File: config.mk
export PLATFORM = asap7
export DESIGN_NAME = i2c_slave_ctrl
export DESIGN_NICKNAME = d
export VERILOG_FILES = /design/src/rtl/i2c_slave_pkg.sv /design/src/rtl/i2c_bit_timer.sv /design/src/rtl/i2c_slave_ctrl.sv
export SDC_FILE = /design/constraint.sdc
export NUM_CORES = 1
export LEC_CHECK = 0
export BUFFER_PORTS_ARGS = -buffer_cell BUFx2_ASAP7_75t_R
export CAP_MARGIN = 25
export CORE_MARGIN = 1
export CORE_UTILIZATION = 36
export CORNER = BC
export DETAILED_ROUTE_END_ITERATION = 16
export PLACE_DENSITY = 0.73
export SYNTH_ARGS = -nofsm -noshare
export SYNTH_HDL_FRONTEND = slang
export SYNTH_SLANG_ARGS = --single-unit
File: constraint.sdc
# times in ps, capacitances in fF
create_clock -name clk -period 180 [get_ports clk]
set_input_delay 36 -clock clk [delete_from_list [all_inputs] [get_ports clk]]
set_output_delay 36 -clock clk [all_outputs]
set_load 3 [all_outputs]
File: src/rtl/i2c_slave_pkg.sv
// Shared types and constants for the transmit-only I2C slave sequencer.
package i2c_slave_pkg;

  localparam int BYTE_BITS = 8;
  localparam int BIT_CNT_W = 4;

  typedef enum logic [3:0] {
    ST_IDLE,
    ST_RX_ADDR,
    ST_ADDR_CHK,
    ST_ACK_WAIT,
    ST_ADDR_ACK,
    ST_NACK_WAIT,
    ST_ADDR_NACK,
    ST_LOAD,
    ST_TX_BYTE,
    ST_MACK_WAIT,
    ST_MACK_OK,
    ST_MNACK
  } state_t;

  localparam logic [1:0] SDA_IDLE = 2'b00;
  localparam logic [1:0] SDA_ACK  = 2'b01;
  localparam logic [1:0] SDA_NACK = 2'b10;
  localparam logic [1:0] SDA_TX   = 2'b11;

endpackage

File: src/rtl/i2c_bit_timer.sv
// Bit/ACK timer: counts SCL rising edges within a byte frame (8 data bits + ACK)
// and emits single-cycle phase pulses derived from the edge that caused them.
module i2c_bit_timer
  import i2c_slave_pkg::*;
(
  input  logic                 clk,
  input  logic                 n_rst,
  input  logic                 enable,
  input  logic                 clear,
  input  logic                 rising_edge,
  input  logic                 falling_edge,
  output logic                 byte_received,
  output logic                 ack_prep,
  output logic                 check_ack,
  output logic                 ack_done,
  output logic [BIT_CNT_W-1:0] bit_cnt
);

  localparam logic [BIT_CNT_W-1:0] LAST_DATA = BIT_CNT_W'(BYTE_BITS - 1);
  localparam logic [BIT_CNT_W-1:0] ACK_BIT   = BIT_CNT_W'(BYTE_BITS);
  localparam logic [BIT_CNT_W-1:0] FRAME_END = BIT_CNT_W'(BYTE_BITS + 1);

  logic [BIT_CNT_W-1:0] bit_cnt_q, bit_cnt_d;
  logic                 rise, fall;

  assign rise = enable & ~clear & rising_edge;
  assign fall = enable & ~clear & falling_edge;

  // bit_cnt holds the number of rising edges seen in the current frame
  assign byte_received = rise && (bit_cnt_q == LAST_DATA);
  assign check_ack     = rise && (bit_cnt_q == ACK_BIT);
  assign ack_prep      = fall && (bit_cnt_q == ACK_BIT);
  assign ack_done      = fall && (bit_cnt_q == FRAME_END);
  assign bit_cnt       = bit_cnt_q;

  always_comb begin
    bit_cnt_d = bit_cnt_q;
    if (clear || ack_done) begin
      bit_cnt_d = '0;
    end else if (rise && (bit_cnt_q < FRAME_END)) begin
      bit_cnt_d = bit_cnt_q + BIT_CNT_W'(1);
    end
  end

  always_ff @(posedge clk or negedge n_rst) begin
    if (!n_rst) begin
      bit_cnt_q <= '0;
    end else begin
      bit_cnt_q <= bit_cnt_d;
    end
  end

endmodule

File: src/rtl/i2c_slave_ctrl.sv
// Sequencing FSM for a transmit-only I2C slave (master-read responder).
// Optional SCL-low bus timeout is built when I2C_TIMEOUT_EN is defined.
module i2c_slave_ctrl
  import i2c_slave_pkg::*;
#(
  parameter int TIMEOUT_CYCLES = 4096,
  parameter int TO_W           = 13
) (
  input  logic                 clk,
  input  logic                 n_rst,
  input  logic                 start_found,
  input  logic                 stop_found,
  input  logic                 rising_edge,
  input  logic                 falling_edge,
  input  logic                 address_match,
  input  logic                 rw_mode,
  input  logic                 sda_in,
  input  logic                 scl,
  output logic                 rx_enable,
  output logic                 tx_enable,
  output logic                 read_enable,
  output logic                 load_data,
  output logic [1:0]           sda_mode,
  output logic                 bus_timeout,
  output state_t               dbg_state,
  output logic [BIT_CNT_W-1:0] dbg_bit_cnt
);

  state_t state_q, state_d;
  logic   byte_received, ack_prep, check_ack, ack_done;
  logic   timeout_hit;

  i2c_bit_timer u_timer (
    .clk          (clk),
    .n_rst        (n_rst),
    .enable       (state_q != ST_IDLE),
    .clear        ((state_q == ST_IDLE) || start_found),
    .rising_edge  (rising_edge),
    .falling_edge (falling_edge),
    .byte_received(byte_received),
    .ack_prep     (ack_prep),
    .check_ack    (check_ack),
    .ack_done     (ack_done),
    .bit_cnt      (dbg_bit_cnt)
  );

  always_ff @(posedge clk or negedge n_rst) begin
    if (!n_rst) begin
      state_q <= ST_IDLE;
    end else begin
      state_q <= state_d;
    end
  end

  // STOP beats a coincident START; a START anywhere restarts address reception
  always_comb begin
    state_d = state_q;
    if (stop_found) begin
      state_d = ST_IDLE;
    end else if (start_found) begin
      state_d = ST_RX_ADDR;
    end else if (timeout_hit) begin
      state_d = ST_IDLE;
    end else begin
      case (state_q)
        ST_RX_ADDR:   if (byte_received) state_d = ST_ADDR_CHK;
        ST_ADDR_CHK:  state_d = (address_match && rw_mode) ? ST_ACK_WAIT : ST_NACK_WAIT;
        ST_ACK_WAIT:  if (ack_prep) state_d = ST_ADDR_ACK;
        ST_ADDR_ACK:  if (ack_done) state_d = ST_LOAD;
        ST_NACK_WAIT: if (ack_prep) state_d = ST_ADDR_NACK;
        ST_ADDR_NACK: if (ack_done) state_d = ST_IDLE;
        ST_LOAD:      state_d = ST_TX_BYTE;
        ST_TX_BYTE:   if (ack_prep) state_d = ST_MACK_WAIT;
        ST_MACK_WAIT: if (check_ack) state_d = sda_in ? ST_MNACK : ST_MACK_OK;
        ST_MACK_OK:   if (ack_done) state_d = ST_LOAD;
        ST_MNACK:     if (ack_done) state_d = ST_IDLE;
        default:      state_d = state_q;
      endcase
    end
  end

  always_comb begin
    rx_enable   = 1'b0;
    tx_enable   = 1'b0;
    read_enable = 1'b0;
    load_data   = 1'b0;
    sda_mode    = SDA_IDLE;
    case (state_q)
      ST_RX_ADDR:   rx_enable = 1'b1;
      ST_ADDR_ACK:  sda_mode = SDA_ACK;
      ST_ADDR_NACK: sda_mode = SDA_NACK;
      ST_LOAD: begin
        load_data   = 1'b1;
        read_enable = 1'b1;
      end
      ST_TX_BYTE: begin
        sda_mode  = SDA_TX;
        tx_enable = 1'b1;
      end
      default: ;
    endcase
  end

  assign dbg_state = state_q;

`ifdef I2C_TIMEOUT_EN
  logic [TO_W-1:0] to_cnt_q, to_cnt_d;
  logic            to_pulse_q;

  // Counts consecutive SCL-low cycles while a transfer is in progress
  assign timeout_hit = (state_q != ST_IDLE) && !scl &&
                       (to_cnt_q == TO_W'(TIMEOUT_CYCLES - 1));

  always_comb begin
    to_cnt_d = to_cnt_q + TO_W'(1);
    if ((state_q == ST_IDLE) || scl || timeout_hit) begin
      to_cnt_d = '0;
    end
  end

  always_ff @(posedge clk or negedge n_rst) begin
    if (!n_rst) begin
      to_cnt_q   <= '0;
      to_pulse_q <= 1'b0;
    end else begin
      to_cnt_q   <= to_cnt_d;
      to_pulse_q <= timeout_hit && !stop_found && !start_found;
    end
  end

  assign bus_timeout = to_pulse_q;
`else
  logic unused_timeout_cfg;
  assign unused_timeout_cfg = scl ^ (TIMEOUT_CYCLES != 0) ^ (TO_W != 0);
  assign timeout_hit        = 1'b0;
  assign bus_timeout        = 1'b0;
`endif

endmodule

==> results of run 1 <==
==> kinds of logic (layout without fill, tap and decap cells) <==
kind of cell | after synthesis | count (layout) | synth area share, %
xor+xnor | 3 | 3 | 4.33
simple gates | 45 | 45 | 36.2
compound gates | 24 | 24 | 22.7
flops | 8 | 8 | 26.5
buf+inv | 17 | 71 | 9.55
other cells | 2 | 9 | 0.764
==> per-stage QoR <==
stage	power, mW	setup TNS [ps]	cells	instance area, µm²	hold WS [ps]
2_1_floorplan	0.387	-70.0	106	11.8	19.1
3_3_place_gp	0.484	-49.3	182	15.8	41.2
3_5_place_dp	0.489	-59.6	182	15.8	41.2
4_1_cts	0.634	-137	197	18.0	5.01
5_1_grt	0.696	-215	200	18.7	4.35
6_report	0.672	-158	200	18.7	4.45
==> cell usage after synthesis <==
library cell	count	area (µm²)
INVx4	1	0.0875
OA21x2	9	0.919
NAND2x1	4	0.350
BUFx3	3	0.262
OR2x4	1	0.117
AO21x1	6	0.525
INVx1	9	0.394
AND4x2	4	0.467
XNOR2x2	1	0.160
AOI211x1	1	0.175
OAI21x1	3	0.350
OR4x1	3	0.306
AND4x1	1	0.102
OA211x2	2	0.233
OR2x2	2	0.175
AO221x1	1	0.146
XOR2x1	1	0.175
AO21x2	1	0.102
XOR2x2	1	0.160
BUFx2	2	0.146
DFFASRHQNx1	8	3.03
TIEHIx1	1	0.0437
AND3x1	9	0.787
INVx2	1	0.0583
NOR2x1	8	0.700
AND2x2	5	0.437
BUFx6f	1	0.146
OR3x1	8	0.700
OAI22x1	1	0.146
TIELOx1	1	0.0437
==> critical path, delay by kind of cell, from the launching register on <==
kind,cells,cell delay (ps)
AOI/OAI and AO/OA,3,57
buffers and inverters,1,19
DFF,1,46
and+or+nand+nor,3,67
==> registers in the layout, indices dropped and copies added (netlist names) <==
name,count
dbg_state,4
u_timer.bit_cnt,4
==> layout by cell type (no fill, tap or decap), types with 2 or more instances in the layout <==
| master | n |
|---|---|
| AND2x2 | 5 |
| AND3x1 | 8 |
| AND4x2 | 4 |
| AO21x1 | 6 |
| BUFx2 | 18 |
| BUFx3 | 24 |
| BUFx6f | 18 |
| DFFASRHQNx1 | 8 |
| INVx1 | 8 |
| NAND2x1 | 3 |
| NOR2x1 | 6 |
| NOR2x2 | 2 |
| OA211x2 | 2 |
| OA21x2 | 9 |
| OAI21x1 | 3 |
| OR2x2 | 2 |
| OR3x1 | 8 |
| OR4x1 | 3 |
| TIEHIx1 | 8 |
==> metal layers <==
layer  vias up  part of all wire [%]
M1         453                     -
M2         591                    35
M3          69                    52
M4           8                    12
M5           0                   2.0
M6           0                     0
M7           -                     0
==> what timing repair did <==
| action | 4_1_cts | 5_1_grt |
|---|---|---|
| hold buffers | 0 | 0 |
| pin swaps | 7 | 4 |
| setup buffers | 12 | 3 |
| endpoints found under the setup margin | 12 | 11 |
| resized for setup | 23 | 15 |
| cloned | 0 | 0 |
==> path summary, 6_finish.rpt <==
kind,end,cells past startpoint
worst max-delay path,dbg_state[2]$_DFFE_PN0P_,7
min in group clk,u_timer.bit_cnt[2]$_DFFE_PN0P_,4
worst min-delay path,u_timer.bit_cnt[0]$_DFFE_PN0P_,1
worst min register to register,u_timer.bit_cnt[1]$_DFFE_PN0P_,3
worst max register to register,dbg_state[2]$_DFFE_PN0P_,7
max in group asynchronous,dbg_state[3]$_DFFE_PN0P_,1
==> power by group through the flow <==
stage	logic [mW]	clock network (mW)	registers, mW
floorplan	0.295	0	0.0922
global placement	0.400	0	0.0839
detailed placement	0.405	0	0.0843
CTS	0.505	0.0441	0.0855
global route	0.562	0.0469	0.0868
finish	0.543	0.0439	0.0855
==> layout make-up <==
cell class	count	area (µm²)	share of cell area [%]
Clock buffer	3	0.219	1.17
Inverter	11	0.598	3.19
Multi-Input combinational cell	72	7.52	40.1
Sequential cell	8	3.03	16.2
Tap cell	40	1.17	6.22
Tie cell	9	0.394	2.10
Timing Repair Buffer	57	5.82	31.0
==> run summary, run 1 <==
Status: finished with violations
Vias in the first global route: 1,122
Antenna Nets Post-Route: 0
TritonCTS clock tree: done
Routing usage on M3: 14.1%
Largest net degree at the start of global routing: 9
Die Span Y: 7.64 µm
Nets: 172
Fin Clk Skew: 1.49 ps
GRT M2 Usage: 13.5%
Final Max Slew Viols: 0
Worst-Margin Slew: 40.4 ps
IO Port Bufs: 22
Ys Warns: 1
Worst Setup End Kind: register
# DRC: 0
Total detailed-routing wirelength: 297 µm
Seq pwr share: 12.7%
Combinational power share: 80.7%
CTS Root Cell: BUFx2
RR Startpoint: dbg_state[2]$_DFFE_PN0P_
Sw Pwr: 0.270 mW
Worst hold path class: primary input to asynchronous set/reset pin
Core Footprint: 30.0 µm²
First-pass GRT wire length: 503 µm
Sequential area share after synthesis: 26.5%
Worst setup startpoint: dbg_state[2]$_DFFE_PN0P_
Leak Pwr: 13.7 nW
CTS Sinks: 8
Critical path type: register to register
Failing checks: negative setup slack
TritonCTS buffer count: 3
Synth Instances: 99
Fill cells: 161
Power Dens Cells: 35,800 nW/µm²
FMAX: 4930 MHz
H-tree Lvls: 1
Starting Density: 38.1%
Synth Area per Inst: 0.116 µm²
WP data arrival: 217 ps
CP Max Fanout: 5
Setup Slack @ Placement: -15.4 ps
Synth Register Bits: 8
1st-pass router iterations: 4
Total track usage: 6.66%
P_int: 0.402 mW
DRT iter0 DRCs: 21
M3 WL: 153 µm
Clock network fraction of total power: 6.5%
DRT M2 WL: 103 µm
Startpoint types: register
Finished Core Util: 62.4%
Crit path time final: 203 ps
Distinct cells, synth: 30
Min setup slack post-route: -23.0 ps
Area grow syn2layout: 63.8%
Synthesized cell area: 11.4 µm²
Worst Path Required: 194 ps
Maxcap violations: 0
Worst skew pair latency: 27 ps
Final Hold Fails: 0
RSZ-0062 raised after global routing: true
# IOs: 25
DIE AREA: 58.3 µm²
Grt M4 use: 3.32%
N_diodes: 0
M4 routed WL: 35 µm
Post-DP HPWL: 211 µm
Routed vias: 1,121
CTS Buffer Depth: 2
Share of layout cells above drive strength 1: 58.1%
Die X: 7.64 µm
Gpl congestion: 0.509
Clock slew at reported path FFs: 11 ps
Worst slew margin: 87.4%
Fin crit share: 113%
Crit path largest cell delay: 46 ps
Critical path's slowest cell: DFFASRHQNx1
Row count: 20
Global-route congestion overflow total: 0
DR vias/cell: 5.61
Peak supply drop: 0.0167 V
GR peak layer: M3
Drt wl/cell: 1.49 µm
Cells along the critical path: BUFx3 -> AND4x1 -> OR4x1 -> OA211x2 -> AO21x2 -> OR3x1 -> OAI21x1
Final setup vio count: 11
Flop-to-flop setup slack: -23 ps
Switching share of total power: 40.2%
Power figures use the tool's default switching activity.
==> run 2: changes to the inputs <==
CORE_ASPECT_RATIO = 1.75   (was not set)
==> run 2 against run 1 <==
  * Critical endpoint unchanged
  * Global-route usage down 0.45 points
  * The flow still finishes with violations (negative setup slack)
  * Sequential power down 0.8%
  * Total power decreased by 6.4%
  * Largest cell class unchanged
  * Fmax down 0.65%
  * Sequential share of layout area increased by 0.45 points
  * Core utilization down 3.0 points
  * Hold slack improved by 0.20 ps
  * Flip-flop and latch count unchanged
  * Cell area fell by 2.7%
==> run summary, run 2 (synthesized netlist as in run 1, its figures left out) <==
Global-route congestion overflow total: 0
Sw Pwr: 0.259 mW
Row count: 27
DRT iter0 DRCs: 11
DIE AREA: 59.2 µm²
CTS Root Cell: BUFx2
R2R cell count: 7
Worst Setup End Kind: register
TritonCTS buffer count: 3
Combinational power share: 79.4%
P_int: 0.370 mW
Min setup slack post-route: -24.3 ps
Finished Cell Area: 18.2 µm²
Post-DP HPWL: 222 µm
Final setup vio count: 10
Total detailed-routing wirelength: 276 µm
Final Max Slew Viols: 0
CTS Sinks: 8
Power Dens Cells: 34,500 nW/µm²
Worst slew margin: 87.5%
RSZ-0062 raised after global routing: true
DR vias/cell: 5.17
Vias in the first global route: 1,087
DRT M2 WL: 80 µm
Critical path type: register to register
Gpl congestion: 0.523
First-pass GRT wire length: 454 µm
Flop-to-flop setup slack: -24 ps
Core Footprint: 30.7 µm²
IO Port Bufs: 22
Worst-Margin Slew: 39.9 ps
Leak Pwr: 12.6 nW
Drt wl/cell: 1.32 µm
Seq pwr share: 13.5%
Clock network fraction of total power: 7.2%
CP Max Fanout: 5
Worst skew pair latency: 28 ps
Setup Slack @ Placement: -17.4 ps
N_diodes: 0
Fin crit share: 113%
Fin Clk Skew: 2.04 ps
1st-pass router iterations: 2
Final Hold Fails: 0
Peak supply drop: 0.00704 V
Maxcap violations: 0
Nets: 167
Worst Path Required: 193 ps
M3 WL: 164 µm
Switching share of total power: 41.2%
Area grow syn2layout: 59.4%
Crit path time final: 204 ps
Status: finished with violations
Most common cell after layout, fill and taps aside: BUFx3
Largest net degree at the start of global routing: 9
M4 routed WL: 20 µm
Share of layout cells above drive strength 1: 56.1%
Failing checks: negative setup slack
Clock slew at reported path FFs: 12 ps
# IOs: 25
Startpoint types: register
# DRC: 0
Total track usage: 6.20%
Worst R2R End: dbg_state[2]$_DFFE_PN0P_
Hold buffers post-CTS: 0
FMAX: 4900 MHz
Worst hold path class: primary input to asynchronous set/reset pin
Placed inst area: 16.2 µm²
Antenna Nets Post-Route: 0
TritonCTS clock tree: done
Die Span Y: 9.46 µm
H-tree Lvls: 1
CTS Buffer Depth: 2
WP data arrival: 217 ps
Starting Density: 37.3%
Die X: 6.26 µm
Fill cells: 175
Routed vias: 1,081
Most frequent cells in the layout: BUFx3, BUFx2, BUFx6f
RR Startpoint: dbg_state[3]$_DFFE_PN0P_
run 2: changes by cell type in the layout (fill, tap and decap cells not counted), sizes merged:
| cell | delta |
|---|---|
| BUF | -5 |
run 2: worst max-delay path: stages (launching register included):
cell and delay (ps):
DFFASRHQNx1 46, BUFx3 18, AND4x1 18, OR4x1 24, OA211x2 25, AO21x2 25
OR3x1 25, OAI21x1 7
run 2: repair_timing:
action                     CTS  global route
pin swaps                    2             9
setup buffers                6             5
setup endpoints to repair   11            11
gates resized for setup     11            11
run 2: routing by layer:
layer  up-vias  part of all wire (%)  track usage (%)
M4          14                   7.2             2.14
M7           -                     0                0
M1         442                     -                -
M3          50                    59             14.6
M6           0                     0                0
M2         575                    29             9.94
M5           0                   4.0             2.86
run 2: final cells by class:
type	count	area [µm²]	area share, %
sequential	8	3.03	16.6
tie	9	0.394	2.16
timing repair buffer	52	5.00	27.4
tap	54	1.57	8.63
inverter	11	0.554	3.04
clock buffer	3	0.219	1.20
multi-input combinational	72	7.46	40.9
run 2: power groups by stage:
stage	Clock [mW]	Combinational [mW]	Sequential, mW
after global placement	0	0.403	0.0852
after CTS	0.0448	0.465	0.0848
after floorplan	0	0.295	0.0922
after detailed placement	0	0.407	0.0859
final	0.0450	0.499	0.0848
after global routing	0.0474	0.515	0.0863
run 2: metrics by stage:
stage | std cells | TNS [ps] | util (%) | hold WS [ps] | power (mW)
after floorplan | 106 | -70.0 | - | 19.1 | 0.387
after CTS | 204 | -152 | 56.4 | 5.02 | 0.595
final | 209 | -151 | 59.4 | 4.65 | 0.629
after detailed placement | 195 | -67.8 | 52.6 | 41.1 | 0.492
after global routing | 209 | -204 | 59.4 | 4.68 | 0.649
after global placement | 195 | -57.4 | 52.6 | 41.2 | 0.489
run 2: worst max path at each step:
stage	start	endpoint	depth (start not counted)
2_1_floorplan	u_timer.bit_cnt[0]$_DFFE_PN0P_	dbg_state[2]$_DFFE_PN0P_	6
3_3_place_gp	dbg_state[2]$_DFFE_PN0P_	dbg_state[1]$_DFFE_PN0P_	7
3_5_place_dp	dbg_state[2]$_DFFE_PN0P_	dbg_state[1]$_DFFE_PN0P_	7
4_1_cts	dbg_state[2]$_DFFE_PN0P_	sda_mode[1]	6
5_1_grt	dbg_state[2]$_DFFE_PN0P_	dbg_state[2]$_DFFE_PN0P_	7
6_report	dbg_state[3]$_DFFE_PN0P_	dbg_state[2]$_DFFE_PN0P_	7
==> run 3: changes to the inputs <==
CORE_UTILIZATION = 35   (was 36)
PLACE_DENSITY = 0.69   (was 0.73)
clock period = 260 ps   (was 180 ps; I/O delays follow)
==> run 3 against run 2 <==
  * The run now ends clean
  * Core utilization fell by 11 points
  * Clock skew fell by 0.21 ps
  * Critical path depth shrank 1
  * Critical path type is now register to output pin
  * Largest power group unchanged
==> run summary, run 3 (synthesized netlist as in run 1, its figures left out) <==
Worst R2R End: dbg_state[3]$_DFFE_PN0P_
Peak supply drop: 0.00448 V
CP Max Fanout: 8
Critical Path Sink: sda_mode[1]
First-pass GRT wire length: 417 µm
FMAX: 4190 MHz
CTS Root Cell: BUFx2
Post-DP HPWL: 210 µm
Worst slew margin: 85.5%
Area grow syn2layout: 31.3%
Final Hold Fails: 0
Post_cts resized: 0
Drt wl/cell: 1.36 µm
Critical path type: register to output pin
CTS Buffer Depth: 2
Total detailed-routing wirelength: 250 µm
# DRC: 0
Die Span Y: 9.56 µm
Fin Clk Skew: 1.84 ps
Cells along the critical path: BUFx3 -> NAND2x1 -> NOR2x1 -> AO21x1 -> AND2x2 -> BUFx2
CP bufs+invs: 2
Crit path largest cell delay: 58 ps
Global-route congestion overflow total: 0
Routed vias: 993
TritonCTS buffer count: 3
DRT iter0 DRCs: 4
N_diodes: 0
Vias in the first global route: 994
Critical path's slowest cell: DFFASRHQNx1
DIE AREA: 60.5 µm²
WP data arrival: 186 ps
Core Footprint: 31.1 µm²
Stages on the worst setup path: 6
Fin crit share: 91.7%
Flop-to-flop setup slack: 50 ps
IO Port Bufs: 22
Share of layout cells above drive strength 1: 44.6%
Starting Density: 36.8%
R2R cell count: 6
Fill cells: 185
Crit-path leading delay family: flip-flops
Clock slew at reported path FFs: 12 ps
Worst hold path class: primary input to asynchronous set/reset pin
DR vias/cell: 5.40
TritonCTS clock tree: done
Final setup vio count: 0
RSZ-0062 raised after global routing: false
Crit path time final: 238 ps
Hold buffers post-CTS: 0
Finished Cell Area: 15.0 µm²
Largest net degree at the start of global routing: 14
Worst Setup End Kind: output pin
Area taken by multi-input logic gates: 7.23 µm²
Row count: 27
Maxcap violations: 0
Sequential Area: 3.03 µm²
Final Max Slew Viols: 0
Startpoint types: register
Power Dens Cells: 22,500 nW/µm²
Status: finished, final reports clean
CTS Sinks: 8
# IOs: 25
Worst skew pair latency: 28 ps
Antenna Nets Post-Route: 0
RR Startpoint: u_timer.bit_cnt[1]$_DFFE_PN0P_
Gpl congestion: 0.534
Fin Setup TNS: 0 ps
1st-pass router iterations: 2
Placed inst area: 14.8 µm²
Worst-Margin Slew: 46.5 ps
Die X: 6.32 µm
Most common cell after layout, fill and taps aside: BUFx2
Worst setup startpoint: dbg_state[2]$_DFFE_PN0P_
Total track usage: 5.37%
Post-CTS Repair Setup Buffers: 0
Most frequent cells in the layout: BUFx2, INVx1, AND3x1, OA21x2
Hold slack: 20.6 ps
H-tree Lvls: 1
Nets: 142
Leak Pwr: 8.35 nW
Worst Path Required: 208 ps
==> run 3: final cells by class <==
class	count	share of cell area [%]
inverter	11	3.59
tap	54	10.5
tie	9	2.62
timing repair buffer	27	13.6
clock buffer	3	1.45
sequential	8	20.2
multi-input combinational	72	48.1
==> run 3: layer usage <==
metal  part of all wire [%]  GRT usage, %  routed length (µm)
M6                        0             0                   0
M4                      6.4          1.43                  16
M2                       32          8.71                  80
M5                      6.4          3.53                  16
M7                        0             0                   0
M3                       54          12.3                 136
==> run 3: worst min-delay path by stage <==
| stage | end | depth (start not counted) | from | slack, ps |
|---|---|---|---|---|
| finish | u_timer.bit_cnt[1]$_DFFE_PN0P_ | 1 | n_rst | 21 |
| global route | u_timer.bit_cnt[1]$_DFFE_PN0P_ | 1 | n_rst | 22 |
| CTS | u_timer.bit_cnt[1]$_DFFE_PN0P_ | 1 | n_rst | 21 |
| detailed placement | dbg_state[2]$_DFFE_PN0P_ | 1 | dbg_state[2]$_DFFE_PN0P_ | 52 |
| global placement | dbg_state[2]$_DFFE_PN0P_ | 1 | dbg_state[2]$_DFFE_PN0P_ | 50 |
| floorplan | dbg_state[0]$_DFFE_PN0P_ | 0 | n_rst | 35 |
==> run 3: through the flow <==
stage               utilization, %  power, mW  setup slack [ps]  instances
floorplan                        -      0.266              57.2        106
global placement              47.6      0.306              53.6        181
detailed placement            47.6      0.308              51.6        181
CTS                           48.3      0.339              20.5        184
global route                  48.3      0.352              14.4        184
finish                        48.3      0.338              21.5        184
==> run 3: power by group <==
part,switching (mW),leakage [nW],internal [mW]
clock,0.0152,0.130,0.0154
sequential,0.0102,0.841,0.0500
combinational,0.129,7.38,0.117
total,0.155,8.35,0.183
